$ cat config.mk
export PLATFORM = asap7
export DESIGN_NAME = mem_port_arbiter
export DESIGN_NICKNAME = d
export VERILOG_FILES = /design/src/rtl/mem_port_arbiter.sv
export SDC_FILE = /design/constraint.sdc
export NUM_CORES = 1
export LEC_CHECK = 0
export ABC_AREA = 1
export BUFFER_PORTS_ARGS = -buffer_cell BUFx2_ASAP7_75t_R
export CAP_MARGIN = 20
export CORE_ASPECT_RATIO = 1.75
export CORE_MARGIN = 1.2
export CORE_UTILIZATION = 45
export CORNER = WC
export DETAILED_ROUTE_END_ITERATION = 8
export GPL_ROUTABILITY_DRIVEN = 0
export GPL_TIMING_DRIVEN = 0
export PLACE_DENSITY = 0.73
export SYNTH_ARGS = -nofsm -noshare
export SYNTH_HDL_FRONTEND = slang
export SYNTH_SLANG_ARGS = --single-unit
$ cat constraint.sdc
# times in ps, capacitances in fF
create_clock -name clk -period 876 [get_ports clk]
set_input_delay 87.6 -clock clk [delete_from_list [all_inputs] [get_ports clk]]
set_output_delay 87.6 -clock clk [all_outputs]
set_load 3 [all_outputs]
$ cat src/rtl/mem_port_arbiter.sv
// rtl/mem_port_arbiter.sv - arbitrates fetch and load/store requesters onto one single-port memory
// Load/store wins by default; starve_cnt bounds consecutive load/store grants while fetch waits.
module mem_port_arbiter #(
    parameter int MAX_LS_BURST = 2,
    parameter int TIMEOUT      = 16
) (
    input  logic        clk,
    input  logic        rst,
    input  logic        if_req,
    input  logic [31:0] if_addr,
    output logic        if_ack,
    output logic        if_err,
    output logic [31:0] if_rdata,
    input  logic        ls_req,
    input  logic        ls_we,
    input  logic [3:0]  ls_be,
    input  logic [31:0] ls_addr,
    input  logic [31:0] ls_wdata,
    output logic        ls_ack,
    output logic        ls_err,
    output logic [31:0] ls_rdata,
    output logic        mem_req,
    output logic        mem_we,
    output logic [3:0]  mem_be,
    output logic [31:0] mem_addr,
    output logic [31:0] mem_wdata,
    input  logic [31:0] mem_rdata,
    input  logic        mem_rdy,
    output logic        busy
);

    typedef enum logic [1:0] {
        IDLE,
        BUSY,
        RESP
    } state_t;

    state_t      state;
    logic        owner_ls;
    logic [3:0]  starve_cnt;
    logic [7:0]  tmo_cnt;
    logic        fetch_starved;
    logic        grant_ls;
    logic        tmo_hit;

    assign fetch_starved = if_req && (starve_cnt == 4'(MAX_LS_BURST));
    assign grant_ls      = ls_req && !fetch_starved;
    assign tmo_hit       = (tmo_cnt == 8'(TIMEOUT - 1));

    always_ff @(posedge clk) begin
        if (rst) begin
            state      <= IDLE;
            owner_ls   <= 1'b0;
            starve_cnt <= 4'd0;
            tmo_cnt    <= 8'd0;
            if_ack     <= 1'b0;
            if_err     <= 1'b0;
            if_rdata   <= 32'd0;
            ls_ack     <= 1'b0;
            ls_err     <= 1'b0;
            ls_rdata   <= 32'd0;
            mem_req    <= 1'b0;
            mem_we     <= 1'b0;
            mem_be     <= 4'd0;
            mem_addr   <= 32'd0;
            mem_wdata  <= 32'd0;
            busy       <= 1'b0;
        end else begin
            case (state)
                IDLE: begin
                    if (grant_ls) begin
                        owner_ls  <= 1'b1;
                        mem_req   <= 1'b1;
                        mem_we    <= ls_we;
                        mem_be    <= ls_be;
                        mem_addr  <= ls_addr;
                        mem_wdata <= ls_wdata;
                        busy      <= 1'b1;
                        state     <= BUSY;
                        // Only grants that actually make fetch wait count toward the burst.
                        if (!if_req) begin
                            starve_cnt <= 4'd0;
                        end else if (starve_cnt != 4'(MAX_LS_BURST)) begin
                            starve_cnt <= starve_cnt + 4'd1;
                        end
                    end else if (if_req) begin
                        owner_ls   <= 1'b0;
                        mem_req    <= 1'b1;
                        mem_we     <= 1'b0;
                        mem_be     <= 4'hF;
                        mem_addr   <= if_addr;
                        busy       <= 1'b1;
                        state      <= BUSY;
                        starve_cnt <= 4'd0;
                    end
                end

                BUSY: begin
                    if (mem_rdy || tmo_hit) begin
                        mem_req <= 1'b0;
                        mem_we  <= 1'b0;
                        state   <= RESP;
                        // A ready arriving on the final timeout cycle still counts as success.
                        if (owner_ls) begin
                            ls_ack <= 1'b1;
                            ls_err <= !mem_rdy;
                            if (mem_rdy) begin
                                ls_rdata <= mem_rdata;
                            end
                        end else begin
                            if_ack <= 1'b1;
                            if_err <= !mem_rdy;
                            if (mem_rdy) begin
                                if_rdata <= mem_rdata;
                            end
                        end
                    end else begin
                        tmo_cnt <= tmo_cnt + 8'd1;
                    end
                end

                RESP: begin
                    if_ack  <= 1'b0;
                    if_err  <= 1'b0;
                    ls_ack  <= 1'b0;
                    ls_err  <= 1'b0;
                    tmo_cnt <= 8'd0;
                    busy    <= 1'b0;
                    state   <= IDLE;
                end

                default: begin
                    state <= IDLE;
                end
            endcase
        end
    end

endmodule

# --- After elaboration in Yosys (flattened, before gate mapping) ---
# Index checks and enable logic that the tools add are counted.
totals:
  regBits: 154
  inputBits: 138
  out_inout_bits: 139
classes:
  n_addsub: 2
  n_eq_ne: 11
  muxes: 35
  bitwise_logic: 1
  n_reduce_logical: 21
ops:
  columns: ["op", "count"]
  rows:
  - ["$mux 32", 2]
  - ["$mux 4", 6]
  - ["$pmux 8 s2", 1]
  - ["$mux 1", 14]
  - ["$pmux 1 s2", 7]
  - ["$reduce_and 3->1", 4]
  - ["$reduce_and 2->1", 5]
  - ["$add 8x1->8 const B", 1]
  - ["$eq 8x4->1 const B", 1]
  - ["$mux 8", 1]
  - ["$ne 2x2->1 const B", 4]
  - ["$reduce_and 4->1", 2]
  - ["$reduce_bool 2->1", 4]
  - ["$mux 2", 3]
  - ["$add 4x1->4 const B", 1]
  - ["$eq 4x2->1 const B", 1]
  - ["$ne 4x2->1 const B", 1]
  - ["$pmux 2 s2", 1]
  - ["$ne 3x2->1 const B", 1]
  - ["$ne 3x3->1 const B", 1]
  - ["$eq 2x1->1 const B", 1]
  - ["$eq 2x2->1 const B", 1]
  - ["$logic_and 1x1->1", 2]
  - ["$logic_not 1->1", 2]
  - ["3 further kinds", 3]

# --- Longest topological paths before layout ---
# Gate-level depths: netlist of the first run.
logic_depth:
  depth_word: 6
  depth_mapped: 9

# --- Worst setup path after synthesis of the first run ---
# No wires, ideal clock.
synth_path:
  path_type: "register -> register"
  start: "register state[0]"
  end: "register ls_rdata[0]"
  setup_time_ps: 28.5
  arrival_ps: 336.9
  path_slack_ps: 510.7
  stages_incl_launch_ff: 9
  cell_sequence: "DFFHQNx1 INVx2 NAND2x2 INVx4 AND3x4 BUFx12f BUFx12f AOI21x1 OA21x2"
synth_between:
  elab_chain_len: 2
synth_rtl:
  columns: ["item", "line", "rtl"]
  rows:
  - ["start, declared", "38", "state_t state;"]
  - ["start signal, assigned", "52", "state <= IDLE;"]
  - ["start signal, assigned", "79", "state <= BUSY;"]
  - ["start signal, assigned", "93", "state <= BUSY;"]
  - ["$eq 2x1->1", "69", "case (state)"]
  - ["$reduce_and 4->1 (no source line)", null, null]
  - ["end signal, assigned", "108", "ls_rdata <= mem_rdata;"]
  - ["end, declared", "21", "output logic [31:0] ls_rdata,"]
# Every way passes these cells.
# A chain may end at the register's enable or synchronous reset.

# --- Worst setup path in the final report of the first run ---
# Same ends and word-level chain as after synthesis.

==> summary.md, run 1 <==
| Metric | Value |
|---|---|
| Status | complete, no violations |
| Post-synth net total | 1036 |
| CTS Buf Count | 17 |
| Largest stage delay on the critical path | between 100 and 150 ps |
| Post-Route WL | between 2000 and 3000 µm |
| Netlist cell types | 24 |
| Post-synth top flop | DFFHQNx1 |
| Sequential share of the synthesized area | between 40% and 50% |
| Maximum clock insertion buffer count | 2 |
| Synth cell count leaders | INVx1, DFFHQNx1, AOI21x1 |
| # setup viols final | 0 |
| Largest net degree at the start of global routing | 17 |
| Die width | about 14 µm |
| Count leader, synth | INVx1 |
| Worst setup endpoint | ls_rdata[0] |
| FF+latch count, synth | approximately 150 |
| Post-route clock period utilization | around 46% |
| Clk sinks | between 150 and 200 |
| Worst Path Max Fanout | 10 |
| Diode count | 0 |
| Avg Cell Area, Syn | approximately 0.12 µm² |
| Post CTS Setup Buffer Count | 0 |
| Port buffer count | 275 |
| Initial Util | about 46% |
| Worst path slowest cell | DFFHQNx1 |
| Setup TNS | 0 ps |
| Slew of the pin with the lowest slew margin | roughly 140 ps |
| Net count reported at finish | ~1.4k |
| ANT nets after route | 0 |
| Routed wire length per instance | between 1.5 and 2 µm |
| Synth top area share | about 41% |
| RSZ-0062 raised after global routing | false |
| Later-pin clock latency in the skew report | 127 ps |
| Drt first pass iters | 4 |
| Worst EP required | approximately 980 ps |
| Final Hold Slack | 11.8 ps |
| Core region area | between 200 and 250 µm² |
| Startpoint Class | flip-flop |
| P_leak | approximately 1.8 µW |
| DP HPWL | just over 2000 µm |
| Clock root buffer | BUFx4 |
| Post-DR vias/cell | around 5.8 |
| Via count | 8440 |
| Share of layout cells above drive strength 1 | roughly 43% |
| R2r setup slk | roughly 480 ps |
| Total GRT Usage | around a tenth |
| Synth area leader | DFFHQNx1 |
| P per Cell Area | between 3000 and 4000 nW/µm² |
| Max VDD drop | 1.13 mV |
| Tightest Hold Check Type | in -> reg |
| FP Rows | 75 |
| Residual DRC | 0 |
| Post-Syn Area | between 100 and 150 µm² |
| Util after Layout | between 60 and 70% |
| Yosys warns | 1 |
| RR Startpoint | state[0] |
| H-tree depth | 4 |
| Overflow after GRT | 0 |
| Max Fclk | 2.50 GHz |
| TritonCTS clock tree | built |
| Worst Clk Skew | 6.98 ps |
| Max-cap violations | 0 |
| Top cells by area, synth | DFFHQNx1, INVx1, AOI21x1, NOR2x1, AO21x1 |
| Drt initial violations | ~120 |
| Crit. End Element | flip-flop |
| Fin crit period | roughly 400 ps |
| Final Slew Violations | 0 |
| Mapped Cells | around 900 |
| Kind of critical path | reg -> reg |
| Die Height | approximately 23 µm |
| Worst-path clk slew | 24 ps |
| CP cell instances | INVx2 -> NAND2x2 -> INVx4 -> AND3x4 -> BUFx12f -> BUFx12f -> AOI21x1 -> OA21x2 |
| Syn-to-layout area delta | 34.0% |
| Vias in the first global route | between 8k and 9k |
| CP Launch Point | state[0] |
| Top Ports | roughly 280 |
| Global-route wire length before repair | 4200 µm |
| Worst slew margin | 57.7% |
| R2R Path End | ls_rdata[0] |
| Reg2Reg Depth | 8 |
| Die area | around 330 µm² |
| Asr flop ratio synth | 0% |
| Worst endpoint data arrival time | between 500 and 600 ps |
| CP most frequent cell | BUFx12f |
| Final Hold Viols | 0 |
## layer usage
layer / vias up / track usage, % / wire [µm]
M7: - / 0 / 0
M6: 2 / 0 / 0
M3: 476 / 21.3 / 1340
M4: 155 / 5.25 / 301
M5: 4 / 4.97 / 179
M1: 3534 / - / -
M2: 4269 / 18.3 / 855
## critical path, delay by kind of cell, from the launching register on
| kind | cells | cell delay [ps] |
|---|---|---|
| buffers and inverters | 4 | 129 |
| DFF | 1 | 100 |
| and+or+nand+nor | 2 | 91 |
| AOI/OAI and AO/OA | 2 | 53 |
## repair_timing
action,CTS,global route
gates resized for setup,0,0
hold endpoints to repair,96,4
hold buffers,96,4
## where the power goes
group	internal [µW]	total, µW	switching, µW	leakage, µW
Clock	92.4	157	64.5	0.109
Combinational	47.8	105	55.7	1.28
Sequential	182	189	6.82	0.415
## cells in the final DEF (no fill, tap or decap), types with 8 or more instances in the layout
cell type and instances:
AOI211x1 35, AND2x2 39, DFFHQNx1 154, NAND2x1 56, BUFx3 11, BUFx2 404, NOR2x1 81, BUFx4f 8
AOI21x1 82, OA21x2 42, INVx1 219, OAI21x1 43, BUFx10 19, AO21x1 73
## registers in the layout, indices dropped and copies added (netlist names)
name,cells
state,2
if_err,1
ls_ack,1
if_rdata,32
mem_req,1
busy,1
starve_cnt,4
mem_addr,32
if_ack,1
owner_ls,1
mem_we,1
ls_rdata,32
tmo_cnt,8
mem_be,4
mem_wdata,32
ls_err,1
## final cells by class
class                   count  area, µm²
plain buffers              53       5.32
clock buffers              25       4.88
clock inverters             7      0.569
fillers                  1227       90.8
inverters                 224       9.90
multi-input cells         467       49.2
flip-flops and latches    154       44.9
well taps                 150       4.37
repair buffers            375       27.3
## kinds of logic (layout without fill, tap and decap cells)
kind of cell	count (synthesis)	count (layout)	share of synthesized area [%]
buffers and inverters	277	684	13.9
AOI/OAI and AO/OA	275	275	28.7
and+or+nand+nor	188	188	15.7
DFF	154	154	41.1
xor gates and xnor gates	4	4	0.587
## through the flow
stage                     setup WS, ps  cells  area [µm²]  total power, µW
after floorplan                    511    898         109              263
after global placement             483   1323         134              293
after detailed placement           481   1323         134              293
after CTS                          480   1451         146              453
after global routing               464   1455         147              465
final                              476   1455         147              451
## how the worst min path moves through the flow
stage | endpoint | from | cells past startpoint
floorplan | if_rdata[21] | if_rdata[21] | 1
global placement | if_rdata[25] | if_rdata[25] | 1
detailed placement | if_rdata[18] | if_rdata[18] | 1
CTS | ls_rdata[30] | mem_rdata[30] | 3
global route | mem_addr[4] | if_addr[4] | 4
finish | mem_addr[10] | if_addr[10] | 4
Power figures use the tool's default switching activity.
==> run 2, diff against run 1 <==
PLACE_DENSITY = 0.75   (was 0.73)
clock period = 330 ps   (was 876 ps; I/O delays follow)
==> run 2 against run 1 <==
  * The flow now finishes with violations (negative setup slack)
  * Critical path type unchanged
  * Largest power group unchanged
  * Setup slack got worse by 510 ps
  * Sequential power rose to 2.7 times the previous value
  * Critical endpoint is now mem_wdata[11]
  * First-iteration DRC count unchanged
  * Combinational power rose to 3.7 times the previous value
==> summary.md, run 2 (same netlist as run 1, synthesis figures left out) <==
| Metric | Value |
|---|---|
| Tightest Hold Check Type | in -> reg |
| Share of layout cells above drive strength 1 | 58.6% (+16 points) |
| Worst endpoint data arrival time | 469 ps (-37 ps) |
| DP HPWL | 2130 µm (+2.9%) |
| Most common cell after layout, fill and taps aside | BUFx2 |
| R2R Path End | mem_wdata[11] |
| Logic pwr share | 28.5% (+5.2 points) |
| Pre-CTS setup slack | -70.8 ps (-552 ps) |
| Post-route clock period utilization | 111% (+65 points) |
| Die Height | 23.0 µm (unchanged) |
| Drt first pass iters | 4 (unchanged) |
| Kind of critical path | reg -> reg |
| CTS Buf Count | 17 (unchanged) |
| Die area | 326 µm² (unchanged) |
| Worst slew margin | 65.3% (+7.7 points) |
| Total GRT Usage | 12.0% (+1.9 points) |
| RR Startpoint | starve_cnt[2] |
| Final Slew Violations | 0 (unchanged) |
| Later-pin clock latency in the skew report | 128 ps (about the same) |
| Overflow after GRT | 0 (unchanged) |
| Hold path startpoint | if_addr[12] |
| Largest net degree at the start of global routing | 17 (unchanged) |
| Routed wire length per instance | 1.98 µm (+7.6%) |
| Slew of the pin with the lowest slew margin | 111 ps (-24.5 ps) |
| Syn-to-layout area delta | 69.0% |
| Residual DRC | 0 (unchanged) |
| Clk sinks | 154 (unchanged) |
| Final Hold Viols | 0 (unchanged) |
| ANT nets after route | 0 (unchanged) |
| TritonCTS clock tree | built |
| Internal Pwr Total | 972 µW (+200%) |
| Final worst slack | -36.3 ps (-512 ps) |
| Max VDD drop | 4.38 mV (+290%) |
| RSZ-0062 raised after global routing | true |
| Maximum clock insertion buffer count | 2 (unchanged) |
| Worst Clk Skew | 7.47 ps (+0.496 ps) |
| NetSw | 386 µW (+200%) |
| Final Cell Area | 185 µm² (+26%) |
| Most frequent cells in the layout | BUFx2, INVx1, DFFHQNx1 |
| H-tree depth | 4 (unchanged) |
| Startpoint Class | flip-flop |
| Top Ports | 277 (unchanged) |
| R2r setup slk | -36 ps (-512 ps) |
| Core region area | 237 µm² (unchanged) |
| Fin crit period | 366 ps (-33.9 ps) |
| Hold path endpoint | mem_addr[12] |
| Clock root buffer | BUFx4 |
| # setup viols final | 142 (+142) |
| Global-route wire length before repair | 4960 µm (+18%) |
| Crit. End Element | flip-flop |
| Diode count | 0 (unchanged) |
| Switching Share | 28.4% (+0.21 points) |
| P per Cell Area | 7360 nW/µm² (+140%) |
| Post-DR vias/cell | 5.91 (+1.8%) |
| Cell Count Post-Placement | 1323 (unchanged) |
| Sequential power share | 36.9% (-5.0 points) |
| Clock power share | 34.6% (-0.2 points) |
| Die width | 14.2 µm (unchanged) |
| P_leak | 2.50 µW (+39%) |
| Util after Layout | 77.9% (+16 points) |
| Worst-path clk slew | 25 ps (about the same) |
| Status | finished, violations left |
| Reg2Reg Depth | 9 (+1) |
| Net count reported at finish | 1781 (+25%) |
| Placed cell area | 137 µm² (+2.7%) |
| Initial Util | 46.1% (unchanged) |
| Max-cap violations | 0 (unchanged) |
| FP Rows | 75 (unchanged) |
| Post-Route WL | 3580 µm (+34%) |
| Max Fclk | 2.73 GHz (+9.2%) |
| Port buffer count | 275 (unchanged) |
| WHS Path Cells | 6 (+2) |
| Worst EP required | 433 ps (-550 ps) |
| Via count | 10.7k (+26%) |
| Violated checks | negative setup slack |
| Drt initial violations | 116 (unchanged) |
| Vias in the first global route | 10.0k (+16%) |
| Setup TNS | -2607 ps (-2607 ps) |
| Worst Path Max Fanout | 10 (unchanged) |
| Finished Layout Cells | 1806 (+24%) |
[run 2: cell types whose count changed in the layout (fill, tap and decap cells not counted), moves of 3 or more]
cell     before  now
BUFx2       404  704
NOR2x1       81   45
NOR2x2        2   38
BUFx12f       4   35
BUFx6f        5   26
NAND2x1      56   38
NAND2x2       2   20
AND2x2       39   26
AND2x4        0   13
INVx1       219  212
INVx2         4   10
BUFx4f        8    3
BUFx24        1    4
[run 2: cell type report]
type	count	area, µm²
Clock inverter	9	0.787
Timing Repair inverter	1	0.117
Inverter	224	10.1
Fill cell	954	52.5
Timing Repair Buffer	728	57.0
Tap cell	150	4.37
Buffer	48	8.28
Clock buffer	23	5.44
Multi-Input combinational cell	469	53.8
Sequential cell	154	44.9
[run 2: worst max path at each step]
stage	from	endpoint	slack, ps	depth (start not counted)
2_1_floorplan	state[1]	mem_wdata[23]	-34	8
3_3_place_gp	state[1]	mem_wdata[21]	-68	8
3_5_place_dp	state[1]	mem_wdata[23]	-71	8
4_1_cts	starve_cnt[2]	mem_wdata[8]	-32	9
5_1_grt	state[1]	if_rdata[21]	-46	8
6_report	starve_cnt[2]	mem_wdata[11]	-36	9
[run 2: routing by layer]
layer	vias to the layer above	GRT usage (%)	wire, µm
M4	154	5.58	403
M6	0	0	0
M7	-	0	0
M2	5576	21.1	1090
M5	0	4.32	160
M1	4238	-	-
M3	699	27.3	1930
[run 2: repair_timing]
action                                 CTS  global route
setup buffers                           39            28
setup endpoints to repair              151           153
gates cloned                            12            10
endpoints found under the hold margin  142            69
gates resized for setup                 81            78
pin swaps                               46            45
hold buffers                           282            90
[run 2: critical path: stages, from the launching register on]
cell and delay [ps]:
DFFHQNx1 82, INVx2 20, NOR2x1 21, AND2x2 34, AOI21x1 34, NAND2x2 31
BUFx6f 38, BUFx12f 29, AND2x2 31, NOR2x1 19
[run 2: power groups by stage]
stage | Clock (µW) | Sequential [µW] | Combinational, µW
3_5_place_dp | 0 | 515 | 273
6_report | 471 | 502 | 387
2_1_floorplan | 0 | 513 | 196
3_3_place_gp | 0 | 515 | 272
5_1_grt | 487 | 503 | 402
4_1_cts | 474 | 501 | 348
[run 2: per-stage QoR]
step | total power [µW] | hold WS [ps]
floorplan | 709 | 39.4
global placement | 787 | 69.4
finish | 1360 | 9.12
global route | 1390 | 1.91
detailed placement | 789 | 70.0
CTS | 1320 | -45.5
==> run 3, diff against run 2 <==
CELL_PAD_IN_SITES_DETAIL_PLACEMENT = 1   (was default)
CELL_PAD_IN_SITES_GLOBAL_PLACEMENT = 2   (was default)
CORE_UTILIZATION = 29   (was 45)
CTS_BUF_LIST = BUFx4_ASAP7_75t_R BUFx8_ASAP7_75t_R   (was default)
PLACE_DENSITY = 0.79   (was 0.75)
SLEW_MARGIN = 20   (was default)
==> run 3 against run 2 <==
  * The flow still finishes with violations (negative setup slack)
  * Critical path depth did not move
  * Non-clock buffer count decreased by 186
  * Cell count down 8.3%
  * Sequential power about the same
  * Register-to-register slack got worse by 3 ps
  * Critical path type unchanged
==> summary.md, run 3 (same netlist as run 1, synthesis figures left out) <==
| Metric | Value |
|---|---|
| Status | finished, violations left |
| Violated checks | negative setup slack |
| Initial Util | 29.4% (-17 points) |
| Via count | 9415 (-12%) |
| Worst slew margin | 64.2% (-1.1 points) |
| Max-cap violations | 0 (unchanged) |
| Drt initial violations | 75 (-35%) |
| Post-route clock period utilization | 112% (+0.97 points) |
| Max Fclk | 2.71 GHz (-0.86%) |
| Diode count | 0 (unchanged) |
| Overflow after GRT | 0 (unchanged) |
| Largest net degree at the start of global routing | 17 (unchanged) |
| Maximum clock insertion buffer count | 2 (unchanged) |
| Most common cell after layout, fill and taps aside | BUFx2 |
| Core region area | 371 µm² (+57%) |
| TritonCTS clock tree | built |
| DP HPWL | 2440 µm (+15%) |
| ANT nets after route | 0 (unchanged) |
| Die width | 17.1 µm (+20%) |
| Kind of critical path | reg -> reg |
| Max VDD drop | 2.96 mV (-32%) |
| # setup viols final | 142 (unchanged) |
| Worst endpoint data arrival time | 437 ps (-32 ps) |
| Die Height | 28.1 µm (+22%) |
| Residual DRC | 0 (unchanged) |
| Final Hold Slack | 2.24 ps (-6.88 ps) |
| Placed cell area | 138 µm² (+0.81%) |
| Final Cell Area | 170 µm² (-8.1%) |
| Clock root buffer | BUFx8 |
| Net count reported at finish | 1593 (-11%) |
| Worst Path Max Fanout | 8 (-2) |
| Drt first pass iters | 3 (-1) |
| Finished Layout Cells | 1656 (-8.3%) |
| Crit. End Element | flip-flop |
| Tightest Hold Check Type | in -> reg |
| Syn-to-layout area delta | 55.4% |
| CTS Buf Count | 17 (unchanged) |
| Worst Clk Skew | 6.14 ps (-1.33 ps) |
| Routed wire length per instance | 2.09 µm (+5.7%) |
| Clk sinks | 154 (unchanged) |
| Fin crit period | 369 ps (+3.19 ps) |
| Worst EP required | 398 ps (-35 ps) |
| Die area | 480 µm² (+47%) |
| RSZ-0062 raised after global routing | true |
| P_leak | 2.23 µW (-11%) |
| Startpoint Class | flip-flop |
| Most frequent cells in the layout | BUFx2, INVx1, DFFHQNx1 |
| Final Slew Violations | 0 (unchanged) |
| Total GRT Usage | 8.80% (-3.2 points) |
| Post-Route WL | 3470 µm (-3.1%) |
| Slew of the pin with the lowest slew margin | 115 ps (+3.65 ps) |
| Vias in the first global route | 9874 (-1.5%) |
| Post-DR vias/cell | 5.69 (-3.7%) |
| H-tree depth | 4 (unchanged) |
| Cell Count Post-Placement | 1361 (+2.9%) |
| Final worst slack | -39.4 ps (-3.19 ps) |
| P per Cell Area | 7110 nW/µm² (-3.4%) |
| Share of layout cells above drive strength 1 | 52.2% (-6.4 points) |
| Top Ports | 277 (unchanged) |
| Final Hold Viols | 0 (unchanged) |
| Worst-path clk slew | 27 ps (+2 ps) |
| Later-pin clock latency in the skew report | 93 ps (-34 ps) |
| Port buffer count | 275 (unchanged) |
| FP Rows | 94 (+25%) |
| Global-route wire length before repair | 5250 µm (+5.8%) |
| R2r setup slk | -39 ps (-3 ps) |
-- run 3: changes by cell type in the layout (fill, tap and decap cells not counted), moves of 9 or more --
cell / previous run / this run
BUFx8: 0 / 17
NOR2x2: 38 / 29
BUFx10: 17 / 0
BUFx2: 704 / 525
NOR2x1: 45 / 54
-- run 3: power breakdown --
| part | internal (µW) | leakage [µW] | switching (µW) |
|---|---|---|---|
| logic | 176 | 1.73 | 171 |
| registers | 481 | 0.415 | 18.6 |
| clock network | 161 | 0.0840 | 198 |
| total | 819 | 2.23 | 387 |
-- run 3: repair_timing --
item / in CTS / in global routing
hold endpoints to repair: 131 / 0
gates resized for setup: 106 / 28
hold buffers: 200 / 0
endpoints found under the setup margin: 151 / 147
cloned: 15 / 2
setup buffers: 41 / 15
pin swaps: 19 / 20
-- run 3: cell type report --
type	count	area, µm²
Clock buffer	17	2.97
Sequential cell	154	44.9
Clock inverter	15	2.62
Fill cell	2534	202
Inverter	224	9.97
Multi-Input combinational cell	468	53.4
Buffer	49	7.54
Tap cell	188	5.48
Timing Repair Buffer	541	43.0
-- run 3: routing by layer --
metal / wire, µm / global-route usage [%]
M2: 1220 / 16.7
M3: 1760 / 19.1
M4: 369 / 4.26
M5: 121 / 2.68
M6: 0 / 0
M7: 0 / 0
-- run 3: path summary, 6_finish.rpt --
kind	startpoint	end	depth (start not counted)
worst max register to register	state[0]	ls_rdata[6]	9
worst min-delay path	mem_rdata[0]	ls_rdata[0]	4
worst max-delay path	state[0]	ls_rdata[6]	9
worst min register to register	if_rdata[12]	if_rdata[12]	1
-- run 3: critical path, stage by stage (launching register included) --
cell and delay (ps):
DFFHQNx1 82, BUFx3 39, INVx4 13, NAND2x2 16
INVx4 17, AND3x4 61, BUFx6f 41, BUFx12f 29
NOR2x2 15, AOI211x1 22
-- run 3: stage by stage --
stage | total power, µW | utilization [%] | worst slack (ps) | setup TNS (ps)
2_1_floorplan | 709 | - | -34.5 | -2213
4_1_cts | 1210 | 45.3 | -40.0 | -3262
3_3_place_gp | 791 | 37.3 | -76.8 | -6464
6_report | 1210 | 45.7 | -39.4 | -3041
5_1_grt | 1250 | 45.7 | -50.7 | -4784
3_5_place_dp | 793 | 37.3 | -76.8 | -6591
